### src/rtl/memory_loader_pkg.sv
// Shared definitions for the memory loader: FSM encoding, parameter defaults
// and a word-packing helper.
package loader_defs;

    localparam int DEF_ADDR_W  = 8;
    localparam int DEF_TIMEOUT = 255;

    typedef enum logic [1:0] {
        IDLE_LO = 2'd0,
        IDLE_HI = 2'd1,
        WRITE   = 2'd2,
        ERROR   = 2'd3
    } state_t;

    // High half-word goes in bits [31:16], the earlier-entered half in [15:0].
    function automatic logic [31:0] pack_word(input logic [15:0] hi, input logic [15:0] lo);
        return {hi, lo};
    endfunction

endpackage

### src/rtl/memory_loader_edge.sv
// Single-cycle press pulse from a debounced button level. The previous sample
// resets high so a button held through reset must be released first.
module rising_edge_detect (
    input  logic clk,
    input  logic reset,
    input  logic level_i,
    output logic press_o
);

    logic prev_q;

    always_ff @(posedge clk) begin
        if (reset) begin
            prev_q <= 1'b1;
        end else begin
            prev_q <= level_i;
        end
    end

    assign press_o = level_i & ~prev_q;

endmodule

### src/rtl/memory_loader.sv
// Switch-driven RAM loader: two half-word presses build a 32-bit word that is
// written at the current address, which then auto-increments.
module memory_loader
    import loader_defs::*;
#(
    parameter int ADDR_W  = DEF_ADDR_W,
    parameter int TIMEOUT = DEF_TIMEOUT
) (
    input  logic              clk,
    input  logic              reset,
    input  logic [15:0]       sw_data,
    input  logic              sw_addr_load,
    input  logic              enter,
    input  logic              mem_MFC,
    output logic [ADDR_W-1:0] mem_address,
    output logic [31:0]       mem_dataIn,
    output logic              mem_write,
    output logic              busy,
    output logic              half_sel,
    output logic              error,
    output logic [1:0]        dbg_state
);

    // Handshake: mem_write rises with mem_address/mem_dataIn valid and holds
    // them stable until mem_MFC is sampled high (or the timeout expires).
    localparam int CNT_W = (TIMEOUT < 2) ? 1 : $clog2(TIMEOUT + 1);
    localparam logic [CNT_W-1:0] CNT_LAST = CNT_W'(TIMEOUT - 1);

    state_t            state_q, state_d;
    logic [ADDR_W-1:0] addr_q, addr_d;
    logic [31:0]       data_q, data_d;
    logic [15:0]       lo_q, lo_d;
    logic [CNT_W-1:0]  cnt_q, cnt_d;
    logic              err_q, err_d;
    logic              press;

    rising_edge_detect u_press (
        .clk     (clk),
        .reset   (reset),
        .level_i (enter),
        .press_o (press)
    );

    always_ff @(posedge clk) begin
        if (reset) begin
            state_q <= IDLE_LO;
            addr_q  <= '0;
            data_q  <= '0;
            lo_q    <= '0;
            cnt_q   <= '0;
            err_q   <= 1'b0;
        end else begin
            state_q <= state_d;
            addr_q  <= addr_d;
            data_q  <= data_d;
            lo_q    <= lo_d;
            cnt_q   <= cnt_d;
            err_q   <= err_d;
        end
    end

    always_comb begin
        state_d = state_q;
        addr_d  = addr_q;
        data_d  = data_q;
        lo_d    = lo_q;
        cnt_d   = cnt_q;
        err_d   = err_q;
        case (state_q)
            IDLE_LO: begin
                if (press) begin
                    if (sw_addr_load) begin
                        addr_d = ADDR_W'(sw_data);
                        lo_d   = '0;
                    end else begin
                        lo_d    = sw_data;
                        state_d = IDLE_HI;
                    end
                end
            end
            IDLE_HI: begin
                if (press) begin
                    if (sw_addr_load) begin
                        addr_d  = ADDR_W'(sw_data);
                        lo_d    = '0;
                        state_d = IDLE_LO;
                    end else begin
                        data_d  = pack_word(sw_data, lo_q);
                        cnt_d   = '0;
                        state_d = WRITE;
                    end
                end
            end
            WRITE: begin
                // An acknowledge on the expiry edge still counts as success.
                if (mem_MFC) begin
                    addr_d  = addr_q + 1'b1;
                    cnt_d   = '0;
                    state_d = IDLE_LO;
                end else if (cnt_q == CNT_LAST) begin
                    err_d   = 1'b1;
                    cnt_d   = '0;
                    state_d = ERROR;
                end else begin
                    cnt_d = cnt_q + 1'b1;
                end
            end
            ERROR: begin
                if (press) begin
                    err_d   = 1'b0;
                    state_d = IDLE_LO;
                end
            end
            default: state_d = IDLE_LO;
        endcase
    end

    assign mem_address = addr_q;
    assign mem_dataIn  = data_q;
    assign mem_write   = (state_q == WRITE);
    assign busy        = (state_q == WRITE);
    assign half_sel    = (state_q == IDLE_HI);
    assign error       = err_q;
    assign dbg_state   = state_q;

endmodule

### config.mk
export PLATFORM = ihp-sg13g2
export DESIGN_NAME = memory_loader
export DESIGN_NICKNAME = d
export VERILOG_FILES = /design/src/rtl/memory_loader_pkg.sv /design/src/rtl/memory_loader_edge.sv /design/src/rtl/memory_loader.sv
export SDC_FILE = /design/constraint.sdc
export NUM_CORES = 1
export LEC_CHECK = 0
export BUFFER_PORTS_ARGS = -buffer_cell sg13g2_buf_2
export CAP_MARGIN = 20
export CORE_ASPECT_RATIO = 1.1
export CORE_MARGIN = 30
export CORE_UTILIZATION = 55
export CTS_CLUSTER_SIZE = 8
export DETAILED_ROUTE_END_ITERATION = 12
export GPL_ROUTABILITY_DRIVEN = 0
export PLACE_DENSITY = 0.91
export RECOVER_POWER = 25
export SYNTH_ARGS = -nofsm -noshare
export SYNTH_HDL_FRONTEND = slang
export SYNTH_SLANG_ARGS = --single-unit
### constraint.sdc
create_clock -name clk -period 1.2 [get_ports clk]
set_input_delay 0.12 -clock clk [delete_from_list [all_inputs] [get_ports clk]]
set_output_delay 0.12 -clock clk [all_outputs]
set_load 0.1 [all_outputs]
### ihp-sg13g2_excerpts/config.mk
# Some lines of ihp-sg13g2/config.mk
# A value set with ?= is a default, which the design's own settings replace.
export DONT_USE_CELLS += \
sg13g2_lgcp_1 \
sg13g2_sighold \
sg13g2_slgcp_1 \
sg13g2_dfrbp_2
export IO_PLACER_V ?= Metal2
export IO_PLACER_H ?= Metal3
export CORE_MARGIN ?= 17.5
export PLACE_DENSITY ?= 0.65
export MIN_ROUTING_LAYER    ?= Metal2
export MAX_ROUTING_LAYER    ?= Metal5
### ihp-sg13g2_excerpts/tech.lef
# Some lines of ihp-sg13g2/lef/sg13g2_tech.lef
LAYER Metal2
  TYPE ROUTING ;
  DIRECTION VERTICAL ;
  PITCH 0.48 ;
  WIDTH 0.20 ;
END Metal2
LAYER Metal3
  TYPE ROUTING ;
  DIRECTION HORIZONTAL ;
  PITCH 0.42 ;
  WIDTH 0.20 ;
END Metal3
LAYER Metal4
  TYPE ROUTING ;
  DIRECTION VERTICAL ;
  PITCH 0.48 ;
  WIDTH 0.20 ;
END Metal4
LAYER Metal5
  TYPE ROUTING ;
  DIRECTION HORIZONTAL ;
  PITCH 0.42 ;
  WIDTH 0.20 ;
END Metal5
# Some lines of ihp-sg13g2/lef/sg13g2_stdcell.lef
SITE CoreSite
  CLASS CORE ;
  SIZE 0.48 BY 3.78 ;
END CoreSite
### ihp-sg13g2_excerpts/setRC.tcl
# Some lines of ihp-sg13g2/setRC.tcl
# Resistance in kohm and capacitance in pF, per um of wire. Final timing uses extracted values instead.
set_layer_rc -layer Metal2 -resistance 2.53519E-03 -capacitance 1.69121E-04
set_layer_rc -layer Metal3 -resistance 1.54329E-03 -capacitance 1.82832E-04
set_layer_rc -layer Metal4 -resistance 6.31424E-04 -capacitance 1.66454E-04
set_layer_rc -layer Metal5 -resistance 6.84051E-04 -capacitance 8.57431E-05
set_wire_rc -signal -resistance 2.07259E-03 -capacitance 1.73072E-04
set_wire_rc -clock -resistance 2.48603E-03 -capacitance 1.44812E-04
### ihp-sg13g2_excerpts/cells.lib
/* Parts of the Liberty data used for synthesis and timing (excerpt, values as in the source). It
   holds, for a selection of cell families, the type with the most total area after synthesis of the
   first run. Some cells of the worst setup path after synthesis of the first run are included.
   Delay tables are given for some arcs of that path, cut to the rows and columns near its slews and
   loads. Other cells, attributes and tables are omitted. */
/* ihp-sg13g2/lib/sg13g2_stdcell_typ_1p20V_25C.lib */
library (sg13g2_stdcell_typ_1p20V_25C) {
  delay_model : table_lookup;
  capacitive_load_unit (1,pf);
  leakage_power_unit : "1pW";
  time_unit : "1ns";
  voltage_unit : "1V";
  input_threshold_pct_fall : 50;
  input_threshold_pct_rise : 50;
  nom_temperature : 25;
  nom_voltage : 1.2;
  output_threshold_pct_fall : 50;
  output_threshold_pct_rise : 50;
  slew_lower_threshold_pct_fall : 20;
  slew_lower_threshold_pct_rise : 20;
  slew_upper_threshold_pct_fall : 80;
  slew_upper_threshold_pct_rise : 80;
  operating_conditions (sg13g2_stdcell_typ_1p20V_25C) {
    process : 1;
    temperature : 25;
    voltage : 1.2;
  }
  lu_table_template (TIMING_DELAY_7x7ds1) {
    variable_1 : input_net_transition;
    variable_2 : total_output_net_capacitance;
  }
  cell (sg13g2_a21oi_1) {
    area : 9.072;
    cell_leakage_power : 114.477;
    pin (Y) {
      direction : "output";
      function : "!((A1*A2)+B1)";
    }
    pin (A1) {
      direction : "input";
      capacitance : 0.00301392;
    }
    pin (A2) {
      direction : "input";
      capacitance : 0.00304949;
    }
    pin (B1) {
      direction : "input";
      capacitance : 0.00287829;
    }
  }
  cell (sg13g2_buf_1) {
    area : 7.2576;
    pin (X) {
      direction : "output";
      function : "A";
      timing () {
        related_pin : "A";
        timing_sense : positive_unate;
        timing_type : combinational;
        cell_fall (TIMING_DELAY_7x7ds1) {
          index_1 ("0.0186, 0.0966");
          index_2 ("0.001, 0.0234, 0.039");
          values ( \
            "0.0526983, 0.107891, 0.142774", \
            "0.0854813, 0.142136, 0.177085" \
          );
        }
      }
    }
    pin (A) {
      direction : "input";
      capacitance : 0.00226339;
    }
  }
  cell (sg13g2_buf_2) {
    area : 9.072;
    pin (X) {
      direction : "output";
      function : "A";
      timing () {
        related_pin : "A";
        timing_sense : positive_unate;
        timing_type : combinational;
        cell_fall (TIMING_DELAY_7x7ds1) {
          index_1 ("0.0186, 0.0966, 0.174, 0.3294");
          index_2 ("0.001, 0.0468, 0.078");
          values ( \
            "0.0610477, 0.122568, 0.157706", \
            "0.0973287, 0.160149, 0.195372", \
            "0.121182, 0.185907, 0.221283", \
            "0.154834, 0.224317, 0.259635" \
          );
        }
      }
    }
    pin (A) {
      direction : "input";
      capacitance : 0.00261926;
    }
  }
  cell (sg13g2_dfrbpq_1) {
    area : 48.9888;
    cell_leakage_power : 510.516;
    pin (Q) {
      direction : "output";
      function : "IQ";
      timing () {
        related_pin : "CLK";
        timing_sense : non_unate;
        timing_type : rising_edge;
        cell_fall (TIMING_DELAY_7x7ds1) {
          index_1 ("0.0186, 0.0966");
          index_2 ("0.039, 0.0648, 0.108, 0.18");
          values ( \
            "0.243731, 0.300859, 0.396453, 0.555453", \
            "0.281603, 0.338701, 0.434144, 0.593605" \
          );
        }
      }
    }
    pin (CLK) {
      direction : "input";
      capacitance : 0.00276968;
    }
    pin (D) {
      direction : "input";
      capacitance : 0.00141962;
    }
    pin (RESET_B) {
      direction : "input";
      capacitance : 0.00508666;
    }
    ff (IQ,IQN) {
      clear : "RESET_B'";
      clocked_on : "CLK";
      next_state : "D";
    }
  }
  cell (sg13g2_nand2_1) {
    area : 7.2576;
    cell_leakage_power : 81.2456;
    pin (Y) {
      direction : "output";
      function : "!(A*B)";
    }
    pin (A) {
      direction : "input";
      capacitance : 0.00288593;
    }
    pin (B) {
      direction : "input";
      capacitance : 0.00297812;
    }
  }
  cell (sg13g2_nor2_1) {
    area : 7.2576;
    cell_leakage_power : 82.9235;
    pin (Y) {
      direction : "output";
      function : "!(A+B)";
    }
    pin (A) {
      direction : "input";
      capacitance : 0.00304068;
    }
    pin (B) {
      direction : "input";
      capacitance : 0.00291906;
    }
  }
  cell (sg13g2_nor2b_1) {
    area : 9.072;
    pin (Y) {
      direction : "output";
      function : "!(A+!B_N)";
      timing () {
        related_pin : "A";
        timing_sense : negative_unate;
        timing_type : combinational;
        cell_rise (TIMING_DELAY_7x7ds1) {
          index_1 ("0.0966, 0.174");
          index_2 ("0.039, 0.0648, 0.108, 0.18");
          values ( \
            "0.293643, 0.442558, 0.691437, 1.1055", \
            "0.328509, 0.477004, 0.725775, 1.13966" \
          );
        }
      }
    }
    pin (A) {
      direction : "input";
      capacitance : 0.00292348;
    }
    pin (B_N) {
      direction : "input";
      capacitance : 0.00226593;
    }
  }
  cell (sg13g2_o21ai_1) {
    area : 9.072;
    cell_leakage_power : 126.64;
    pin (Y) {
      direction : "output";
      function : "!((A1+A2)*B1)";
    }
    pin (A1) {
      direction : "input";
      capacitance : 0.00337155;
    }
    pin (A2) {
      direction : "input";
      capacitance : 0.0033406;
    }
    pin (B1) {
      direction : "input";
      capacitance : 0.00320963;
    }
  }
}
* Yosys cells after proc, flatten, opt, wreduce, memory -nomap -nowiden
Cells that the tools add are included.
** Word-level totals
- Flip-flop bits (word level) :: 68
** Cells by class
- $add $sub $neg :: 2
- Equality and inequality tests :: 16
- Muxes and demuxes :: 26
- Bitwise operators :: 3
- Reductions and logical operators :: 12
** Operators with widths (number)
- 2-to-1 mux 16 bit :: 4
- 2-to-1 mux 8 bit :: 7
- case mux 16 bit (2 select lines) :: 1
- case mux 8 bit (2 select lines) :: 2
- adder 8 x 1 -> 8 bit (second input constant) :: 2
- 2-to-1 mux 2 bit :: 7
- != test 2 bit (second input constant) :: 7
- AND reduction 4 bit :: 3
- == test 8 bit (second input constant) :: 1
- != test 2 x 1 -> 1 bit (second input constant) :: 4
- case mux 2 bit (4 select lines) :: 1
- nonzero test 2 bit :: 4
- AND reduction 3 bit :: 2
- AND reduction 5 bit :: 1
- == test 2 bit (second input constant) :: 2
- 2-to-1 mux 1 bit :: 3
- != test 3 x 2 -> 1 bit (second input constant) :: 1
- == test 2 x 1 -> 1 bit (second input constant) :: 1
- zero test 2 bit :: 1
- inverter 1 bit :: 2
- case mux 1 bit (2 select lines) :: 1
- OR reduction 2 bit :: 1
- AND 1 bit :: 1

* Logic depth before layout (Yosys ltp)
Gate-level depths: netlist of the first run.
- Depth after elaboration :: 4
- Gate-level depth with buffers :: 7

* Cells and area by module
From an unflattened synthesis of the first run, not the netlist that was laid out.
** Second synthesis, totals
- Cell total of the unflattened synthesis :: 347
- Area, all modules :: 5896.0 um^2
** Modules (own cells, without submodules)
- memory_loader :: times used 1, cells each 343, area each 5821.7 um^2, sequential area each 3282.2 um^2
- rising_edge_detect :: times used 1, cells each 4, area each 74.4 um^2, sequential area each 49.0 um^2

* Least setup slack after synthesis of the first run
OpenSTA, ideal clock, no wires.
- Path kind :: reg2out
- Start :: reg state_q[1] (netlist: dbg_state[1])
- End :: out half_sel
- Arrival :: 1.460 ns
- Required time :: 1.080 ns
- Slack :: -0.380 ns
- Stages on the path, launching flop included :: 5
- Path buffers :: 3
- Path through :: dfrbpq_1 > buf_2 > buf_2 > buf_1 > nor2b_1
** On the way
- Word-level cells in the longest chain between the ends :: 1
** Ends and longest elaborated chain
- start, declared :: line memory_loader.sv:29 : state_t state_q, state_d;
- start signal, assigned :: line memory_loader.sv:53 : state_q <= state_d;
- == test 2 x 1 -> 1 bit :: line memory_loader.sv:122 : assign half_sel = (state_q == IDLE_HI);
- end, declared :: line memory_loader.sv:19 : output logic half_sel,
No other way between the ends.

* Worst setup path in the final report of the first run
- Start :: in enter
- End :: reg cnt_q[5]
** On the way
- Word-level cells in the longest chain between the ends :: 3
** Ends and longest elaborated chain
- start, declared :: line memory_loader.sv:13 : input logic enter,
- AND 1 bit :: line memory_loader_edge.sv:20 : assign press_o = level_i & ~prev_q;
- != test 2 x 1 -> 1 bit (no source line)
- AND reduction 3 bit (no source line)
- end signal, assigned :: line memory_loader.sv:57 : cnt_q <= cnt_d;
- end, declared :: line memory_loader.sv:33 : logic [CNT_W-1:0] cnt_q, cnt_d;
No other way between the ends.
A chain may end at the register's enable or synchronous reset.

* Cells and area after synthesis of the first run, for the excerpt's cell types
** Cells by type
- dfrbpq_1 :: number 68, area 3331.2 um^2
- nand2_1 :: number 71, area 515.3 um^2
- a21oi_1 :: number 49, area 444.5 um^2
- nor2_1 :: number 21, area 152.4 um^2
- o21ai_1 :: number 15, area 136.1 um^2
- buf_1 :: number 18, area 130.6 um^2
- nor2b_1 :: number 9, area 81.6 um^2
- buf_2 :: number 6, area 54.4 um^2
- other types (22) :: number 107, area 1144.2 um^2
- all cells :: number 364, area 5990.4 um^2

* Worst setup path after synthesis of the first run, arc by arc
OpenSTA, ideal clock, no wires.
** Launch
- Path kind :: reg2out
- Clock arrival at the launching flip-flop :: 0.0000 ns
** Arc by arc
- dfrbpq_1 :: timing arc CLK -> Q, edges rise -> fall, input transition 0.0000 ns, load 0.1026 pF, arc delay 0.3755 ns, output arrival 0.3755 ns
- buf_2 :: timing arc A -> X, edges fall -> fall, input transition 0.3150 ns, load 0.0218 pF, arc delay 0.1831 ns, output arrival 0.5586 ns
- buf_2 :: timing arc A -> X, edges fall -> fall, input transition 0.0557 ns, load 0.0297 pF, arc delay 0.1172 ns, output arrival 0.6758 ns
- buf_1 :: timing arc A -> X, edges fall -> fall, input transition 0.0579 ns, load 0.0294 pF, arc delay 0.1385 ns, output arrival 0.8142 ns
- nor2b_1 :: timing arc A -> Y, edges fall -> rise, input transition 0.0978 ns, load 0.1000 pF, arc delay 0.6459 ns, output arrival 1.4601 ns
** End of the path
- Arrival :: 1.4601 ns
- Required time :: 1.0800 ns
- Slack :: -0.3801 ns

==> metrics.md, run 1 <==
| Metric | Value |
|---|---|
| Power consumption | `5.07 mW` |
| Hold Crit Class | `in2reg` |
| RR Endpoint | `cnt_q[5]$_SDFFE_PP0P_` |
| Die Wd | `160 µm` |
| Max_cap viols | `0` |
| Detail Route Metal3 WL | `5750 µm` |
| Largest cells by area after synthesis | `dfrbpq_1 56%, nand2_1 8.6%, a21oi_1 7.4%` |
| Rel. slew slack | `87.3%` |
| Failing checks | `fanout limit, setup timing` |
| Die footprint | `27000 µm²` |
| Drt via density | `5.86` |
| Length of routed wiring on Metal2 | `8090 µm` |
| Cells after Synth | `364` |
| Largest net degree at the start of global routing | `17` |
| Status | `finished with violations` |
| Via total after detailed routing | `3343` |
| Reg clk slew, reported paths | `0.03 ns` |
| H-tree depth | `4` |
| CP Capture Type | `register` |
| Skew-Pair Late Insertion Delay | `0.33 ns` |
| Max Slew Vio Count | `0` |
| Starting Density | `57.2%` |
| Setup CP Type | `in2reg` |
| Netlist Area Pre-Place | `5990 µm²` |
| Reg area | `3340 µm²` |
| Worst setup SP type | `input port` |
| Core Region | `10500 µm²` |
| CP arrival | `1.42 ns` |
| Share of layout cells above drive strength 1 | `19.5%` |
| FP Rows | `28` |
| Worst Tran Pin Value | `0.318 ns` |
| CTS tree | `done` |
| Routed WL | `14300 µm` |
| DRT Pass-1 Iters | `4` |
| Initial antenna violation count | `0` |
| ANT cells | `0` |
| Final setup violation count | `3` |
| Post-layout nets | `578` |
| Top layer in use | `Metal5` |
| Filler instances | `426` |
| Worst IR Drop VDD | `0.00760 V` |
| First-pass GRT wire length | `20700 µm` |
| Sequential-to-total area share from yosys stat | `55.6%` |
| FF-to-FF Start | `dbg_state[0]$_SDFFE_PP0P_` |
| Multi-input gate area | `2380 µm²` |
| Clock root buffer | `buf_4` |
| Power Dens Cells | `629 nW/µm²` |
| Top-area cell type share of the netlist area | `55.6%` |
| First DRT Iteration DRCs | `284` |
| TritonCTS buffer count | `17` |
| GRT overflow | `0` |
| Cell taking the most area after synthesis | `dfrbpq_1` |
| Tot GR Track Use | `6.82%` |
| Tapcells | `0` |
| Hpwl dp | `10600 µm` |
| R2R Setup Slk | `0.03 ns` |
| Min-delay src | `sw_data[4]` |
| Residual DRC count | `0` |
| FF-to-FF path depth | `6` |
| Clock Path Buffers | `2` |
| Die height | `169 µm` |
| Fin crit share | `102%` |
| Routed Metal4 length | `471 µm` |
| Post-route ant nets | `0` |
| Hold Fails Final Rpt | `0` |
| Number of global-route vias before repair | `3085` |
| Max-fanout violation count | `1` |
| Final setup TNS | `-0.0419 ns` |
| #FFs+latches synth | `68` |
| Worst Hold Depth | `3` |
| Final min period | `1.22 ns` |
| Post-route setup slack | `-0.0187 ns` |
| Synth Area per Inst | `16.5 µm²` |
| Input/output buffers | `66` |
| WL/cell | `25.2 µm` |
| Pleak | `208 nW` |
| Req. time, crit path | `1.40 ns` |
| Endpoint with the worst hold slack | `mem_dataIn[20]$_SDFFE_PP0P_` |
| Cell variety after synth | `30` |
| CP Max Fanout | `8` |
| Fmax | `0.821 GHz` |
| Clock Sinks | `68` |
| Ys Warns | `1` |
| Worst clock skew | `0.00512 ns` |
| Post-route cell area | `8060 µm²` |
| Placed cell areas | `7200 µm²` |
| Io pins | `67` |
| Synth Flop Type | `dfrbpq_1` |
| Layout area overhead | `34.5%` |
## cells in the mapped netlist (2+ instances only)
| library cell | n |
|---|---|
| a22oi_1 | 19 |
| nand2b_1 | 4 |
| nor3_1 | 9 |
| nand2b_2 | 2 |
| o21ai_1 | 15 |
| buf_8 | 2 |
| buf_1 | 18 |
| nor2_1 | 21 |
| nand2_1 | 71 |
| nand3b_1 | 2 |
| nand3_1 | 15 |
| nor4_1 | 6 |
| a221oi_1 | 5 |
| or2_1 | 7 |
| buf_2 | 6 |
| nor2b_1 | 9 |
| a21oi_1 | 49 |
| a21o_1 | 7 |
| dfrbpq_1 | 68 |
| and2_1 | 5 |
| and4_1 | 3 |
| inv_1 | 8 |
| nor2b_2 | 2 |
| nand4_1 | 5 |
## critical path: stages
cell	delay [ns]
dlygate4sd3_1	0.35
buf_2	0.09
nor2b_2	0.20
nand3_1	0.15
buf_1	0.10
buf_1	0.11
a22oi_1	0.19
nor4_1	0.10
## placed cells by master, fill, tap and decap left out, drive strengths merged, types with 2 or more instances in the layout
| master | Yosys | routed |
|---|---|---|
| a21o | 7 | 7 |
| a21oi | 49 | 49 |
| a221oi | 5 | 5 |
| a22oi | 19 | 19 |
| and2 | 5 | 5 |
| and4 | 3 | 3 |
| buf | 26 | 137 |
| dfrbpq | 68 | 68 |
| dlygate4sd3 | 0 | 16 |
| inv | 9 | 21 |
| nand2 | 71 | 71 |
| nand2b | 6 | 6 |
| nand3 | 15 | 15 |
| nand3b | 2 | 2 |
| nand4 | 5 | 5 |
| nor2 | 21 | 21 |
| nor2b | 11 | 11 |
| nor3 | 10 | 10 |
| nor4 | 7 | 7 |
| o21ai | 15 | 15 |
| or2 | 7 | 7 |
| tiehi | 1 | 68 |
## layout make-up
| class | count | area share, % |
|---|---|---|
| Multi-Input combinational cell | 260 | 29.5 |
| Clock inverter | 12 | 0.810 |
| Clock buffer | 20 | 5.13 |
| Inverter | 9 | 0.765 |
| Sequential cell | 68 | 41.5 |
| Timing Repair Buffer | 133 | 16.2 |
| Tie cell | 68 | 6.12 |
## how the worst max path moves through the flow
stage	start	endpoint	slack [ns]	cells past startpoint
2_1_floorplan	dbg_state[0]$_SDFFE_PP0P_	cnt_q[1]$_SDFFE_PP0P_	0.004	5
4_1_cts	dbg_state[1]$_SDFFE_PP0P_	lo_q[3]$_SDFFE_PP0P_	0.008	5
5_1_grt	enter	mem_dataIn[12]$_SDFFE_PP0P_	-0.05	8
3_5_place_dp	cnt_q[3]$_SDFFE_PP0P_	cnt_q[5]$_SDFFE_PP0P_	0.03	4
3_3_place_gp	dbg_state[1]$_SDFFE_PP0P_	lo_q[14]$_SDFFE_PP0P_	0.09	5
6_report	enter	cnt_q[5]$_SDFFE_PP0P_	-0.02	8
## through the flow
| stage | instances | hold WS, ns | util [%] | setup slack (ns) |
|---|---|---|---|---|
| after global placement | 512 | 0.275 | 68.8 | 0.0941 |
| after global routing | 570 | 0.000759 | 77.0 | -0.0544 |
| after CTS | 560 | 0.00182 | 75.9 | 0.00789 |
| after floorplan | 431 | 0.226 | - | 0.00422 |
| after detailed placement | 512 | 0.287 | 68.8 | 0.0250 |
| final | 570 | 0.0132 | 77.0 | -0.0187 |
## timing repair
action	in CTS	in global routing
hold buffers	16	0
endpoints found under the hold margin	26	0
endpoints found under the setup margin	0	44
setup buffers	0	10
resized for setup	0	3
## where the power goes
group / internal [mW] / switching, mW
clock network: 1.06 / 0.670
logic: 0.0866 / 0.144
registers: 3.09 / 0.0124
## cell families after synthesis
family | count (synthesis) | synth area share, %
AND/OR/NAND/NOR | 165 | 23.7
AO/OA/AOI/OAI | 95 | 15.8
flip-flops | 68 | 55.6
buffers and inverters | 35 | 4.72
other | 1 | 0.121
## metal layers
| metal | up-vias | track usage (%) |
|---|---|---|
| Metal1 | 1652 | - |
| Metal2 | 1582 | 18.7 |
| Metal3 | 105 | 9.70 |
| Metal4 | 4 | 0 |
| Metal5 | - | 0 |
## sequential cells by signal (all words and copies together) (netlist names)
name,count
dbg_state,2
error,1
mem_dataIn,32
u_press.prev_q,1
mem_address,8
cnt_q,8
lo_q,16
Note: power is estimated with default switching activity, not from simulation.
==> run 2, diff against run 1 <==
- CORE_UTILIZATION: 55 -> 40
- PLACE_DENSITY: 0.91 -> 0.72
==> metrics.md, run 2 (synthesis results as in run 1) <==
| Metric | Value |
|---|---|
| CP Max Fanout | `8 (unchanged)` |
| Number of global-route vias before repair | `3171 (+2.8%)` |
| Post-route ant nets | `0 (unchanged)` |
| Starting Density | `41.3% (-16 points)` |
| Logic pwr share | `4.5% (about the same)` |
| First-pass GRT wire length | `21500 µm (+3.5%)` |
| FF-to-FF Start | `dbg_state[0]$_SDFFE_PP0P_` |
| Detail Route Metal3 WL | `5880 µm (+2.2%)` |
| Max_cap viols | `0 (unchanged)` |
| Max incr delay on CP | `0.22 ns (-0.13 ns)` |
| Post-layout nets | `569 (-1.6%)` |
| Flop pwr share | `61.4% (about the same)` |
| Worst Tran Pin Value | `0.453 ns (+0.135 ns)` |
| GRT overflow | `0 (unchanged)` |
| Req. time, crit path | `1.38 ns (-0.02 ns)` |
| Pleak | `446 nW (+110%)` |
| Clock root buffer | `buf_4` |
| CTS tree | `done` |
| TritonCTS buffer count | `17 (unchanged)` |
| CP Capture Type | `register` |
| Die footprint | `33300 µm² (+23%)` |
| Most frequent cells in the layout | `70 x nand2_1, 68 x tiehi, 62 x dfrbpq_1` |
| Die Wd | `177 µm (+11%)` |
| Core Region | `14500 µm² (+38%)` |
| ANT cells | `0 (unchanged)` |
| Net Switching | `819 µW (-0.97%)` |
| Largest net degree at the start of global routing | `17 (unchanged)` |
| Placed cell areas | `7210 µm² (+0.20%)` |
| Power Dens Cells | `636 nW/µm² (+1.2%)` |
| Worst IR Drop VDD | `0.0111 V (+46%)` |
| Residual DRC count | `0 (unchanged)` |
| Tot GR Track Use | `5.72% (-1.1 points)` |
| Drt via density | `5.63 (-4.1%)` |
| Reg clk slew, reported paths | `0.03 ns (about the same)` |
| Commonest non-fill, non-tap cell in the layout | `nand2_1` |
| Slowest CP cell | `nand2b_2` |
| Hold Fails Final Rpt | `0 (unchanged)` |
| Rel. slew slack | `81.9% (-5.4 points)` |
| Sw frac | `16.2% (-0.13 points)` |
| WL/cell | `24.9 µm (-1.1%)` |
| Post-route cell area | `7950 µm² (-1.4%)` |
| Clock Sinks | `68 (unchanged)` |
| Max Slew Vio Count | `0 (unchanged)` |
| Clock network power share | `34.2% (about the same)` |
| Initial antenna violation count | `0 (unchanged)` |
| Min-delay src | `sw_data[6]` |
| Worst Path Buf+Inv | `0 (-4)` |
| Length of routed wiring on Metal2 | `7650 µm (-5.5%)` |
| Final min period | `1.14 ns (-0.0789 ns)` |
| Worst Hold Depth | `3 (unchanged)` |
| Final setup violation count | `0 (-3)` |
| RR Endpoint | `cnt_q[7]$_SDFFE_PP0P_` |
| First DRT Iteration DRCs | `221 (-22%)` |
| Failing checks | `fanout limit` |
| Hpwl dp | `10900 µm (+3.1%)` |
| Tapcells | `0 (unchanged)` |
| Input/output buffers | `66 (unchanged)` |
| Status | `finished with violations` |
| R2R Setup Slk | `0.06 ns (+0.03 ns)` |
| Worst setup SP type | `register` |
| Final setup TNS | `0 ns (+0.0419 ns)` |
| Final hold slack | `0.0178 ns (+0.00458 ns)` |
| DRT Pass-1 Iters | `4 (unchanged)` |
| Hold Crit Class | `in2reg` |
| Final core area utilization | `54.9% (-22 points)` |
| CP arrival | `1.32 ns (-0.10 ns)` |
| Cell Int Power | `4.24 mW (about the same)` |
| Setup CP Type | `reg2reg` |
| Skew-Pair Late Insertion Delay | `0.33 ns (about the same)` |
| Share of layout cells above drive strength 1 | `14.8% (-4.7 points)` |
| Max reg flops | `32 (unchanged)` |
| Critical path's top delay family | `simple AND/OR/NAND/NOR gates` |
| Via total after detailed routing | `3156 (-5.6%)` |
| Max-fanout violation count | `1 (unchanged)` |
| FF-to-FF path depth | `4 (-2)` |
| Routed WL | `14000 µm (-2.7%)` |
| Clock Path Buffers | `2 (unchanged)` |
| Worst clock skew | `0.00425 ns (-0.000871 ns)` |
| Io pins | `67 (unchanged)` |
| Fmax | `0.877 GHz (+6.9%)` |
| Die height | `188 µm (+11%)` |
| Fin crit share | `95.0% (-6.6 points)` |
| Layout area overhead | `32.7%` |
| Endpoint with the worst hold slack | `lo_q[6]$_SDFFE_PP0P_` |
| Worst path depth | `4 (-4)` |
| Critical-path cell list | `nand2b_2, nor2_1, a22oi_1, nor4_1` |
| FP Rows | `33 (+18%)` |
| Routed Metal4 length | `406 µm (-14%)` |
| H-tree depth | `4 (unchanged)` |
==> run 2: changes by cell type in the layout (fill, tap and decap cells not counted), sizes merged <==
cell	change
buf	-9
==> run 2: tightest hold or removal path: cells and delay by family <==
| family | cells | cell delay, ns |
|---|---|---|
| AOI/OAI and AO/OA | 1 | 0.08 |
| buffers and inverters | 1 | 0.08 |
| and+or+nand+nor | 1 | 0.04 |
==> run 2: final cells by class <==
cell class | instances | area (µm²)
Multi-Input combinational cell | 260 | 2380
Clock inverter | 12 | 65.3
Fill cell | 828 | 6540
Clock buffer | 20 | 414
Inverter | 9 | 61.7
Sequential cell | 68 | 3340
Timing Repair Buffer | 124 | 1200
Tie cell | 68 | 494
==> run 2: power groups by stage <==
stage / combinational, mW / sequential (mW) / clock (mW)
3_5_place_dp: 0.187 / 3.13 / 0
4_1_cts: 0.220 / 3.10 / 1.76
2_1_floorplan: 0.0892 / 3.16 / 0
6_report: 0.225 / 3.10 / 1.73
5_1_grt: 0.245 / 3.10 / 1.84
3_3_place_gp: 0.185 / 3.13 / 0
==> run 2: metrics by stage <==
| step | worst slack, ns | std cells | power [mW] |
|---|---|---|---|
| finish | 0.0602 | 561 | 5.06 |
| CTS | 0.0371 | 559 | 5.08 |
| global placement | 0.125 | 511 | 3.32 |
| global route | -0.00525 | 561 | 5.19 |
| floorplan | 0.00422 | 431 | 3.25 |
| detailed placement | 0.0668 | 511 | 3.32 |
==> run 2: worst max-delay path by stage <==
stage | start | slack (ns) | end
final | dbg_state[0]$_SDFFE_PP0P_ | 0.06 | cnt_q[7]$_SDFFE_PP0P_
after global routing | dbg_state[0]$_SDFFE_PP0P_ | -0.005 | cnt_q[2]$_SDFFE_PP0P_
after CTS | dbg_state[0]$_SDFFE_PP0P_ | 0.04 | busy
after detailed placement | sw_addr_load | 0.07 | mem_dataIn[22]$_SDFFE_PP0P_
after global placement | sw_addr_load | 0.12 | mem_dataIn[0]$_SDFFE_PP0P_
after floorplan | dbg_state[0]$_SDFFE_PP0P_ | 0.004 | cnt_q[1]$_SDFFE_PP0P_
==> run 2: what timing repair did <==
action                     4_1_cts  5_1_grt
hold endpoints to repair        25        0
resized for setup                0        3
setup endpoints to repair        0       16
setup buffers                    0        2
hold buffers                    16        0
==> run 2: routing by layer <==
layer,track usage (%),vias to the layer above,part of all wire (%)
Metal1,-,1634,-
Metal2,14.9,1440,55
Metal3,8.62,80,42
Metal4,0.0264,2,2.9
Metal5,0,-,0.22
==> run 3, diff against run 2 <==
- CORE_UTILIZATION: 40 -> 46
- CTS_BUF_LIST: not set -> sg13g2_buf_2
- PLACE_DENSITY: 0.72 -> 0.79
==> metrics.md, run 3 (synthesis results as in run 1) <==
| Metric | Value |
|---|---|
| Status | `finished with violations` |
| Failing checks | `fanout limit` |
| H-tree depth | `4 (unchanged)` |
| Reg area | `3340 µm² (unchanged)` |
| DRT Pass-1 Iters | `4 (unchanged)` |
| GRT overflow | `0 (unchanged)` |
| Setup CP Type | `reg2reg` |
| CP Max Fanout | `6 (-2)` |
| Initial antenna violation count | `0 (unchanged)` |
| Io pins | `67 (unchanged)` |
| Worst clock skew | `0.0103 ns (+0.00607 ns)` |
| Input/output buffers | `66 (unchanged)` |
| CP arrival | `1.33 ns (about the same)` |
| Final min period | `1.13 ns (-0.00639 ns)` |
| Max_cap viols | `0 (unchanged)` |
| First-pass GRT wire length | `20100 µm (-6.4%)` |
| Die height | `180 µm (-4.6%)` |
| FF-to-FF Start | `u_press.prev_q$_SDFF_PP1_` |
| Commonest non-fill, non-tap cell in the layout | `nand2_1` |
| Max reg flops | `32 (unchanged)` |
| Clock root buffer | `buf_2` |
| Final std cells w/o fill | `568 (+1.2%)` |
| Worst IR Drop VDD | `0.0129 V (+16%)` |
| Die Wd | `169 µm (-4.5%)` |
| Final setup violation count | `0 (unchanged)` |
| Hpwl dp | `10400 µm (-4.6%)` |
| Critical Path Start | `u_press.prev_q$_SDFF_PP1_` |
| CTS tree | `done` |
| Worst setup SP type | `register` |
| Tapcells | `0 (unchanged)` |
| Multi-input gate area | `2370 µm² (-0.15%)` |
| Post-layout nets | `576 (+1.2%)` |
| Layout area overhead | `29.6%` |
| Largest net degree at the start of global routing | `17 (unchanged)` |
| Tot GR Track Use | `5.99% (+0.27 points)` |
| Power Dens Cells | `539 nW/µm² (-15%)` |
| Clock Sinks | `68 (unchanged)` |
| ANT cells | `0 (unchanged)` |
| Via total after detailed routing | `3147 (-0.29%)` |
| Residual DRC count | `0 (unchanged)` |
| Drt via density | `5.54 (-1.5%)` |
| Max-fanout violation count | `1 (unchanged)` |
| Final setup TNS | `0 ns (unchanged)` |
| Worst Tran Pin Value | `0.454 ns (+0.00117 ns)` |
| Routed WL | `13200 µm (-5.7%)` |
| Fmax | `0.882 GHz (+0.56%)` |
| Final hold slack | `0.126 ns (+0.108 ns)` |
| WL/cell | `23.2 µm (-6.9%)` |
| First DRT Iteration DRCs | `183 (-17%)` |
| Post-route ant nets | `0 (unchanged)` |
| CP Capture Type | `register` |
| Skew-Pair Late Insertion Delay | `0.32 ns (about the same)` |
| Min-delay src | `mem_MFC` |
| Share of layout cells above drive strength 1 | `14.4% (-0.36 points)` |
| Pleak | `339 nW (-24%)` |
| Req. time, crit path | `1.40 ns (+0.02 ns)` |
| Die footprint | `30300 µm² (-8.9%)` |
| Post-route setup slack | `0.0666 ns (+0.00639 ns)` |
| TritonCTS buffer count | `17 (unchanged)` |
| Max Slew Vio Count | `0 (unchanged)` |
| Fin crit share | `94.5% (-0.53 points)` |
| Rel. slew slack | `81.9% (about the same)` |
| Starting Density | `47.1% (+5.8 points)` |
| Clock Path Buffers | `2 (unchanged)` |
| Core Region | `12700 µm² (-12%)` |
| Reg clk slew, reported paths | `0.07 ns (+0.04 ns)` |
| Power consumption | `4.19 mW (-17%)` |
| Placed cells | `513 (+0.39%)` |
| FP Rows | `31 (-6.1%)` |
| Hold Crit Class | `in2reg` |
| Number of global-route vias before repair | `3069 (-3.2%)` |
| Post-place setup slack | `0.0910 ns (+0.0243 ns)` |
| Filler instances | `702 (-15%)` |
| Hold Fails Final Rpt | `0 (unchanged)` |
| Most frequent cells in the layout | `70 x nand2_1, 68 x tiehi, 65 x buf_1` |
run 3: final cells by class:
cell class	count	area share, %
tie cells	68	6.36
flip-flops and latches	68	43.0
clock buffers	20	2.34
multi-input cells	260	30.6
clock inverters	12	0.841
repair buffers	131	16.1
inverters	9	0.795
run 3: repair_timing:
action / CTS / global route
pin swaps: 0 / 2
endpoints found under the setup margin: 1 / 23
hold endpoints to repair: 29 / 4
gates resized for setup: 1 / 6
cloned: 0 / 0
hold buffers: 16 / 2
setup buffers: 0 / 5
run 3: worst max-delay path, stage by stage (launching register included):
cell and delay, ns:
dfrbpq_1 0.19, nand2b_2 0.17, nor4_2 0.26, buf_1 0.13, buf_1 0.10, a22oi_1 0.09, nor2_1 0.06
run 3: worst paths after layout:
kind / end / slack [ns] / cells past startpoint
max: lo_q[2]$_SDFFE_PP0P_ / 0.07 / 6
min: cnt_q[4]$_SDFFE_PP0P_ / 0.13 / 4
max reg2reg: lo_q[2]$_SDFFE_PP0P_ / 0.07 / 6
min reg2reg: mem_dataIn[2]$_SDFFE_PP0P_ / 0.30 / 2
run 3: report_power, final:
part / internal, mW / switching (mW)
clock: 0.352 / 0.527
sequential: 3.07 / 0.0114
combinational: 0.0872 / 0.141
total: 3.51 / 0.679
run 3: through the flow:
step / util [%] / instance area [µm²]
after floorplan: - / 6520
after global placement: 56.6 / 7190
after detailed placement: 56.6 / 7190
after CTS: 60.6 / 7700
after global routing: 61.1 / 7760
final: 61.1 / 7760
run 3: routing by layer:
| metal | global-route usage, % | vias up | routed length (µm) |
|---|---|---|---|
| Metal5 | 0 | - | 16 |
| Metal4 | 0 | 2 | 682 |
| Metal3 | 8.80 | 103 | 5510 |
| Metal2 | 16.1 | 1404 | 6960 |
| Metal1 | - | 1638 | - |
